**config.mk**
```make
export PLATFORM = asap7
export DESIGN_NAME = alu_exec_stage
export DESIGN_NICKNAME = d
export VERILOG_FILES = /design/src/rtl/alu_pkg.sv /design/src/rtl/alu_divider.sv /design/src/rtl/alu_exec_stage.sv
export SDC_FILE = /design/constraint.sdc
export NUM_CORES = 2
export LEC_CHECK = 0
export BUFFER_PORTS_ARGS = -buffer_cell BUFx2_ASAP7_75t_R
export CORE_MARGIN = 1.2
export CORE_UTILIZATION = 50
export CORNER = BC
export CTS_CLUSTER_SIZE = 14
export DETAILED_ROUTE_END_ITERATION = 7
export PLACE_DENSITY_LB_ADDON = 0.15
export SYNTH_ARGS = -nofsm -noshare
export SYNTH_HDL_FRONTEND = slang
export SYNTH_HIERARCHICAL = 1
export SYNTH_MINIMUM_KEEP_SIZE = 0
export SYNTH_SLANG_ARGS = --single-unit
```
**constraint.sdc**
```tcl
# times in ps, capacitances in fF
create_clock -name clk -period 1130 [get_ports clk]
set_clock_uncertainty 15 [all_clocks]
set_input_delay 113 -clock clk [delete_from_list [all_inputs] [get_ports clk]]
set_output_delay 113 -clock clk [all_outputs]
set_load 2 [all_outputs]
```
**src/rtl/alu_pkg.sv**
```systemverilog
// Shared definitions for the SimpleRISC execute stage.
// Op-select indices, divider states and a sign helper.
package alu_pkg;

    localparam int unsigned NUM_OPS = 13;

    localparam int unsigned ADD = 0;
    localparam int unsigned SUB = 1;
    localparam int unsigned CMP = 2;
    localparam int unsigned MUL = 3;
    localparam int unsigned DIV = 4;
    localparam int unsigned MOD = 5;
    localparam int unsigned LSL = 6;
    localparam int unsigned LSR = 7;
    localparam int unsigned ASR = 8;
    localparam int unsigned OR  = 9;
    localparam int unsigned AND = 10;
    localparam int unsigned NOT = 11;
    localparam int unsigned MOV = 12;

    localparam int unsigned DIV_ITER_DEFAULT = 32;

    typedef enum logic [1:0] {
        IDLE = 2'd0,
        BUSY = 2'd1,
        DONE = 2'd2
    } div_state_e;

    // Magnitude of a two's-complement word; -2^31 maps to 0x80000000.
    function automatic logic [31:0] abs32(input logic [31:0] v);
        return v[31] ? (~v + 32'd1) : v;
    endfunction

endpackage

```
**src/rtl/alu_divider.sv**
```systemverilog
// Iterative signed div/mod: unsigned restoring core with sign fix-up.
// One quotient bit per cycle; divide-by-zero skips straight to DONE.
module alu_divider
    import alu_pkg::*;
#(
    parameter int unsigned DIV_ITER = DIV_ITER_DEFAULT
) (
    input  logic        clk,
    input  logic        reset,
    input  logic        start,
    input  logic        is_mod,
    input  logic [31:0] dividend,
    input  logic [31:0] divisor,
    output logic        busy,
    output logic        done,
    output logic [31:0] result
);

    localparam int unsigned CNT_W = $clog2(DIV_ITER + 1);

    div_state_e        state_q, state_d;
    logic [CNT_W-1:0]  cnt_q, cnt_d;
    logic [31:0]       rem_q, rem_d;
    logic [31:0]       quo_q, quo_d;
    logic [31:0]       dvs_q, dvs_d;
    logic              sign_a_q, sign_a_d;
    logic              sign_b_q, sign_b_d;
    logic              mod_q, mod_d;

    logic [32:0]       shifted;
    logic [31:0]       diff;
    logic              fits;
    logic [31:0]       quo_signed;
    logic [31:0]       rem_signed;

    // Next-state, datapath step and handshake outputs.
    always_comb begin
        state_d  = state_q;
        cnt_d    = cnt_q;
        rem_d    = rem_q;
        quo_d    = quo_q;
        dvs_d    = dvs_q;
        sign_a_d = sign_a_q;
        sign_b_d = sign_b_q;
        mod_d    = mod_q;
        busy     = 1'b0;
        done     = 1'b0;

        // Remainder can never exceed the divisor, so a 32-bit diff suffices.
        shifted  = {rem_q, quo_q[31]};
        fits     = shifted >= {1'b0, dvs_q};
        diff     = shifted[31:0] - dvs_q;

        unique case (state_q)
            IDLE: begin
                if (start) begin
                    busy     = 1'b1;
                    dvs_d    = abs32(divisor);
                    sign_a_d = dividend[31];
                    sign_b_d = divisor[31];
                    mod_d    = is_mod;
                    cnt_d    = '0;
                    if (divisor == 32'd0) begin
                        quo_d   = 32'd0;
                        rem_d   = abs32(dividend);
                        state_d = DONE;
                    end else begin
                        quo_d   = abs32(dividend);
                        rem_d   = 32'd0;
                        state_d = BUSY;
                    end
                end
            end
            BUSY: begin
                busy  = 1'b1;
                quo_d = {quo_q[30:0], fits};
                rem_d = fits ? diff : shifted[31:0];
                cnt_d = cnt_q + 1'b1;
                if (cnt_q == CNT_W'(DIV_ITER - 1)) begin
                    state_d = DONE;
                end
            end
            DONE: begin
                done    = 1'b1;
                state_d = IDLE;
            end
            default: begin
                state_d = IDLE;
            end
        endcase
    end

    // Sign correction: quotient truncates toward zero, remainder follows A.
    always_comb begin
        quo_signed = (sign_a_q ^ sign_b_q) ? (~quo_q + 32'd1) : quo_q;
        rem_signed = sign_a_q ? (~rem_q + 32'd1) : rem_q;
        result     = mod_q ? rem_signed : quo_signed;
    end

    // Divider state and datapath registers.
    always_ff @(posedge clk or posedge reset) begin
        if (reset) begin
            state_q  <= IDLE;
            cnt_q    <= '0;
            rem_q    <= 32'd0;
            quo_q    <= 32'd0;
            dvs_q    <= 32'd0;
            sign_a_q <= 1'b0;
            sign_b_q <= 1'b0;
            mod_q    <= 1'b0;
        end else begin
            state_q  <= state_d;
            cnt_q    <= cnt_d;
            rem_q    <= rem_d;
            quo_q    <= quo_d;
            dvs_q    <= dvs_d;
            sign_a_q <= sign_a_d;
            sign_b_q <= sign_b_d;
            mod_q    <= mod_d;
        end
    end

endmodule

```
**src/rtl/alu_exec_stage.sv**
```systemverilog
// SimpleRISC execute stage: ALU mux, E/GT flags and branch resolution.
// Div/mod runs in alu_divider and freezes upstream via stall_ALU.
module alu_exec_stage
    import alu_pkg::*;
#(
    parameter int unsigned DIV_ITER = DIV_ITER_DEFAULT
) (
    input  logic                clk,
    input  logic                reset,
    input  logic [31:0]         A_ALU,
    input  logic [31:0]         B_ALU,
    input  logic [31:0]         pc_ALU,
    input  logic [31:0]         immx_ALU,
    input  logic [NUM_OPS-1:0]  aluSignals_ALU,
    input  logic                isBeq_ALU,
    input  logic                isBgt_ALU,
    input  logic                isUBranch_ALU,
    output logic [31:0]         aluResult,
    output logic                isBranchTaken,
    output logic [31:0]         branchPC,
    output logic                stall_ALU,
    output logic                flagE,
    output logic                flagGT
);

    logic        flag_e_q, flag_e_d;
    logic        flag_gt_q, flag_gt_d;
    logic        div_start;
    logic        div_busy;
    logic        div_done;
    logic [31:0] div_result;

    assign div_start = aluSignals_ALU[DIV] | aluSignals_ALU[MOD];

    alu_divider #(
        .DIV_ITER (DIV_ITER)
    ) u_div (
        .clk      (clk),
        .reset    (reset),
        .start    (div_start),
        .is_mod   (aluSignals_ALU[MOD]),
        .dividend (A_ALU),
        .divisor  (B_ALU),
        .busy     (div_busy),
        .done     (div_done),
        .result   (div_result)
    );

    // One-hot result select; NOP bubbles and cmp yield zero.
    always_comb begin
        aluResult = 32'd0;
        unique case (1'b1)
            aluSignals_ALU[ADD]: aluResult = A_ALU + B_ALU;
            aluSignals_ALU[SUB]: aluResult = A_ALU - B_ALU;
            aluSignals_ALU[CMP]: aluResult = 32'd0;
            aluSignals_ALU[MUL]: aluResult = A_ALU * B_ALU;
            aluSignals_ALU[DIV],
            aluSignals_ALU[MOD]: aluResult = div_done ? div_result : 32'd0;
            aluSignals_ALU[LSL]: aluResult = A_ALU << B_ALU[4:0];
            aluSignals_ALU[LSR]: aluResult = A_ALU >> B_ALU[4:0];
            aluSignals_ALU[ASR]: aluResult = 32'($signed(A_ALU) >>> B_ALU[4:0]);
            aluSignals_ALU[OR]:  aluResult = A_ALU | B_ALU;
            aluSignals_ALU[AND]: aluResult = A_ALU & B_ALU;
            aluSignals_ALU[NOT]: aluResult = ~B_ALU;
            aluSignals_ALU[MOV]: aluResult = B_ALU;
            default:             aluResult = 32'd0;
        endcase
    end

    // Flags change only on a cmp; stalls and flushes leave them alone.
    always_comb begin
        flag_e_d  = flag_e_q;
        flag_gt_d = flag_gt_q;
        if (aluSignals_ALU[CMP]) begin
            flag_e_d  = (A_ALU == B_ALU);
            flag_gt_d = ($signed(A_ALU) > $signed(B_ALU));
        end
    end

    // Architectural flags register.
    always_ff @(posedge clk or posedge reset) begin
        if (reset) begin
            flag_e_q  <= 1'b0;
            flag_gt_q <= 1'b0;
        end else begin
            flag_e_q  <= flag_e_d;
            flag_gt_q <= flag_gt_d;
        end
    end

    // Branch resolution against the registered flags.
    always_comb begin
        branchPC      = pc_ALU + immx_ALU;
        isBranchTaken = isUBranch_ALU
                      | (isBeq_ALU & flag_e_q)
                      | (isBgt_ALU & flag_gt_q);
    end

    assign stall_ALU = div_busy;
    assign flagE     = flag_e_q;
    assign flagGT    = flag_gt_q;

endmodule

```
* Word-level counts from Yosys, hierarchy flattened
Cells that the tools add are included.
Widths: inputs -> output; s select.
** Word-level totals
- Flip-flop bits (word level) :: 109
- Word-level logic and storage cells :: 73
- Input bits :: 146
- Output and inout bits :: 68
** Operators by class
- Reduce and logical (&&, ||, !) cells :: 7
- Bitwise logic cells :: 12
- Muxes and demuxes :: 23
- Shift operators :: 3
- Multipliers :: 1
- Magnitude comparators :: 2
- Equal/unequal tests :: 6
- Add/subtract/negate cells :: 9
** Operators with widths (number)
- $mux 32 :: 11
- $pmux 32 s11 :: 1
- $add 32x1->32 const B :: 4
- $not 32->32 :: 4
- $pmux 32 s2 :: 2
- $add 32x32->32 :: 2
- $sub 32x32->32 :: 2
- $ge 33x32->1 :: 1
- $and 32x32->32 :: 1
- $eq 32x32->1 :: 1
- $gt 32x32->1 :: 1
- $logic_not 32->1 :: 1
- $mul 32x32->32 :: 1
- $or 32x32->32 :: 1
- $shl 32x5->32 :: 1
- $shr 32x5->32 :: 1
- $sshr 32x5->32 :: 1
- $pmux 6 s2 :: 1
- $add 6x1->6 const B :: 1
- $eq 6x5->1 const B :: 1
- $mux 2 :: 3
- $mux 6 :: 1
- $reduce_and 2->1 :: 3
- $pmux 2 s2 :: 1
- 12 further kinds :: 16

* Logic depth before layout (Yosys ltp)
- Word-level depth :: 6
- Mapped depth :: 38

* Hierarchy
Netlist, hierarchy kept.
** By module, submodules not included
- alu_exec_stage :: cells each 3636, times used 1, area an instance 377.126 µm²
- alu_divider :: cells each 1317, times used 1, area an instance 167.072 µm²

* Least setup slack after synthesis
Ideal clock, no wire load.
- Kind :: in2out
- Start :: input port B_ALU[2]
- End :: output port aluResult[30]
- Required time :: 1002.0 ps
- Buffers on the path :: 8
- Arrival time :: 987.1 ps
- Stages :: 38
- Setup slack :: 14.9 ps
- Cells stage by stage :: BUFx2 BUFx2 BUFx2 BUFx2 BUFx2 BUFx2 BUFx2 NAND2x1 FAx1 FAx1 INVx1 FAx1 INVx1 AND3x1 BUFx2 FAx1 XNOR2x2 XNOR2x2 (+2 left out) FAx1 FAx1 FAx1 INVx1 MAJx2 MAJx2 OA21x2 OA31x2 OA31x2 OA222x2 OA222x2 OR5x1 AO221x1 OA211x2 MAJx2 MAJx2 XNOR2x2 AO211x2
** On the way
- Cells in the longest elaborated chain, start to end :: 2
- Elaborated cells on any way between the ends :: 7
- Classes of those cells :: 2 x add/sub; 1 x mul; 3 x shift; 1 x mux
** RTL lines
- start: declaration :: line alu_exec_stage.sv:11 : input logic [31:0] B_ALU,
- $mul 32x32->32, or another cell as far along :: line alu_exec_stage.sv:56 : aluSignals_ALU[MUL]: aluResult = A_ALU * B_ALU;
- $pmux 32 s11 * :: line alu_exec_stage.sv:52 : unique case (1'b1)
- end: declaration :: line alu_exec_stage.sv:18 : output logic [31:0] aluResult,
Mark *: on every way between the ends. The rest lies on a longest branch, timed or not.

* Worst setup path after layout
- Start :: input port A_ALU[5]
- End :: output port aluResult[30]
** On the way
- Cells in the longest elaborated chain, start to end :: 2
- Elaborated cells on any way between the ends :: 7
- Classes of those cells :: 2 x add/sub; 1 x mul; 3 x shift; 1 x mux
** RTL lines
- start: declaration :: line alu_exec_stage.sv:10 : input logic [31:0] A_ALU,
- $mul 32x32->32, or another cell as far along :: line alu_exec_stage.sv:56
- $pmux 32 s11 * :: line alu_exec_stage.sv:52
Marked as above.

==> qor.yml <==
timing:
  setup_viol: 0
  timing.fmax_mhz: 937.5
  grt_setup_unrepaired: "false"
  final_period_demand_of_the_worst_path_ps: 1067
  final-max-slew-violation-count: 0
  hold-worst-slack_ps: 30.91
  setup-tns-final_ps: 0
  slew-limit-headroom: 0.2189
  slew_at_the_pin_closest_to_its_max_slew_limit_ps: 250.0
  hold_viol: 0
  finalCritPeriodShare: 0.9439
global_route:
  globalRouteTotalUtil: 0.1557
  grt_first_pass_wirelength_mm: 24.08
  grt_max_degree: 108
  grt_pass1_vias: 38590
  globalRouteOverflowTotal: 0
setup_path:
  rr_worst_depth: 7
  timing.reg2reg.setup_slack_ps: 501
  setup.worst_path.class: "in2out"
  worst_r2r_startpoint: "u_div/state_q[0]"
  crit_fanout: 23
  worst_path_most_repeated_cell: "FAx1_ASAP7_75t_R"
  startpoint_type: "input port"
  critical-path-max-stage-delay_ps: 75
  endpoint_kind: "primary output"
  slowest_stage: "FAx1_ASAP7_75t_R"
  critPathArrivalTime_ps: 939
  worst_r2r_endpoint: "u_div/dvs_q[31]"
  critical_path_required_ps: 1002
run:
  max_cap_viol_count: 0
detailed_routing:
  avgRoutedWirePerCell_um: 3.157
  detail_route.wirelength_mm: 16.73
  firstDrtPassIters: 6
  wl_m2_mm: 5.802
  postRouteAntennaNets: 0
  m3WireLength_mm: 8.041
  drc_violation_count_after_routing: 0
  via_count: 44470
  post_drt_via_cell_ratio: 8.392
  drt_iter0_drc: 1196
  m4RoutedLength_mm: 2.497
worst_hold_path:
  worstHoldEndpoint: "u_div/cnt_q[3]"
  holdCritStartpoint: "u_div/cnt_q[3]"
  holdCritPathClass: "reg2reg"
  min_path_cells: 1
clock_tree:
  worst_setup_hold_path_clk_slew_ps: 16
  post_cts_resize_count: 0
  cts_tree: "built"
  cts_hold_buf: 0
  cts.htree.levels: 3
  clock_sink_count: 109
  clk_latency_ps: 46
  postCtsSetupRepairBufs: 0
  clock_tree.buffer_depth: 2
  root_buffer: "BUFx8_ASAP7_75t_R"
  cts-buffers-inserted: 9
floorplanning:
  die_w_um: 35.39
  fp.dieH_um: 35.39
  floorplan_row_count: 121
  floorplan.initialDensity: 0.5057
  floorplan.core_area_mm2: 0.001076
  die_area_mm2: 0.001252
  top_level_ports: 214
finish:
  area_delta_synth_final_pct: 2.106
  n_antenna_cell: 0
  final_nets: 5543
  final_layout_size_suffix_gt1_frac: 0.4293
synth:
  netlist-cell-type-count: 47
  synth-async-reset-ratio: 1.000
  synthCells: 4953
  yosysWarnings: 33
  syn_area_um2: 544.2
  post_synth.cell_area_avg_um2: 0.1099
  postSynth.topFlopCell: "DFFASRHQNx1_ASAP7_75t_R"
  portion_of_the_post_synthesis_area_used_by_sequential_elements: 0.07593
  synth_seq_cells: 109
placement:
  detailedPlacementHpwl_mm: 13.04
  placement.io_buffers: 213
  globalplace.congestion: 0.6715
status:
  status: "finished clean"
[metrics by stage]
step / instance area (um^2) / util / worst slack, ps / cells
finish: 555.7 / 0.5163 / 63.37 / 5299
global route: 555.7 / 0.5163 / 27.65 / 5299
CTS: 555.3 / 0.5160 / 66.56 / 5298
detailed placement: 552.8 / 0.5137 / 66.50 / 5282
global placement: 552.8 / 0.5137 / 64.15 / 5282
floorplan: 548.9 / - / 14.93 / 5060
[flip-flops by register name, indices dropped and copies added (netlist names)]
| name | cells |
|---|---|
| flagE | 1 |
| flagGT | 1 |
| u_div/cnt_q | 6 |
| u_div/dvs_q | 32 |
| u_div/mod_q | 1 |
| u_div/quo_q | 32 |
| u_div/rem_q | 32 |
| u_div/sign_a_q | 1 |
| u_div/sign_b_q | 1 |
| u_div/state_q | 2 |
[placed cells by master (no fill, tap or decap), types with 13 or more instances in the layout]
cell type                netlist  routed
OA21x2_ASAP7_75t_R           194     194
AOI211x1_ASAP7_75t_R          13      13
AO21x1_ASAP7_75t_R           389     389
AND3x1_ASAP7_75t_R           138     138
BUFx2_ASAP7_75t_R            339     212
OA211x2_ASAP7_75t_R          116     116
NOR2x1_ASAP7_75t_R           152     152
BUFx8_ASAP7_75t_R              0      13
BUFx3_ASAP7_75t_R              8      50
XOR2x2_ASAP7_75t_R           154     154
AOI21x1_ASAP7_75t_R           58      58
INVx1_ASAP7_75t_R            827     825
AND2x2_ASAP7_75t_R           723     723
AND4x1_ASAP7_75t_R            36      36
AO32x1_ASAP7_75t_R            22      22
OR3x1_ASAP7_75t_R            128     128
XNOR2x2_ASAP7_75t_R          387     387
OR4x1_ASAP7_75t_R             35      35
DFFASRHQNx1_ASAP7_75t_R      109     109
AO22x1_ASAP7_75t_R            32      32
OR2x2_ASAP7_75t_R            115     115
NAND2x1_ASAP7_75t_R          174     174
OAI21x1_ASAP7_75t_R           54      54
MAJx2_ASAP7_75t_R            116     116
TIEHIx1_ASAP7_75t_R            2     109
FAx1_ASAP7_75t_R             406     406
AO221x1_ASAP7_75t_R          129     129
[cell type report]
class,instances,area (um^2)
Multi-Input combinational cell,3665,440.9
Fill cell,6341,520.5
Tie cell,109,4.768
Timing Repair Buffer,269,21.10
Tap cell,303,8.835
Inverter,828,36.26
Clock inverter,2,0.1750
Sequential cell,109,41.32
Clock buffer,14,2.347
[routing by layer]
metal / vias to the layer above / share of wire / global-route usage
M7: - / 0 / 0
M6: 0 / 0.00066 / 0
M3: 3673 / 0.48 / 0.3152
M1: 15070 / - / -
M2: 25400 / 0.35 / 0.3694
M4: 314 / 0.15 / 0.05240
M5: 12 / 0.022 / 0.02031
[kinds of logic (layout without fill, tap and decap cells)]
family | count (synthesis) | count (layout) | share of synthesized area
xor+xnor | 542 | 542 | 0.1598
fa+ha+maj | 522 | 522 | 0.1803
buf+inv | 1177 | 1113 | 0.1138
other cells | 2 | 109 | 0.0001608
compound gates | 1071 | 1071 | 0.2201
flops | 109 | 109 | 0.07593
simple gates | 1530 | 1530 | 0.2500
[worst max-delay path by stage]
| stage | from | endpoint | slack (ps) | cells past startpoint |
|---|---|---|---|---|
| finish | A_ALU[5] | aluResult[30] | 63 | 32 |
| global route | A_ALU[5] | aluResult[30] | 28 | 32 |
| CTS | A_ALU[5] | aluResult[30] | 67 | 32 |
| detailed placement | A_ALU[5] | aluResult[30] | 66 | 32 |
| global placement | A_ALU[5] | aluResult[30] | 64 | 32 |
| floorplan | B_ALU[2] | aluResult[30] | 15 | 38 |
[Yosys cell counts, drive strengths merged, types with 9 or more instances]
| library cell | count | share of area |
|---|---|---|
| AND2 | 724 | 0.12 |
| AND3 | 140 | 0.023 |
| AND4 | 38 | 0.0072 |
| AO21 | 390 | 0.063 |
| AO22 | 32 | 0.0077 |
| AO221 | 129 | 0.035 |
| AO222 | 9 | 0.0029 |
| AO32 | 22 | 0.0047 |
| AOI21 | 58 | 0.012 |
| AOI211 | 13 | 0.0042 |
| AOI22 | 9 | 0.0024 |
| BUF | 349 | 0.047 |
| DFFASRHQN | 109 | 0.076 |
| FA | 406 | 0.15 |
| INV | 828 | 0.067 |
| MAJ | 116 | 0.028 |
| NAND2 | 174 | 0.028 |
| NOR2 | 152 | 0.024 |
| OA21 | 194 | 0.036 |
| OA211 | 116 | 0.025 |
| OA22 | 11 | 0.0029 |
| OAI21 | 54 | 0.012 |
| OR2 | 115 | 0.018 |
| OR3 | 128 | 0.021 |
| OR4 | 35 | 0.0066 |
| OR5 | 9 | 0.0019 |
| XNOR2 | 388 | 0.11 |
| XOR2 | 154 | 0.045 |
[critical path: cells and delay by family]
family	cells	cell delay, ps
and+or+nand+nor	2	56
xor gates and xnor gates	1	22
AOI/OAI and AO/OA	8	182
adders and majority gates	12	405
buffers and inverters	9	149
Power is not shown: default switching activity piles up to over one toggle a cycle in this logic, so the estimate is an artifact.
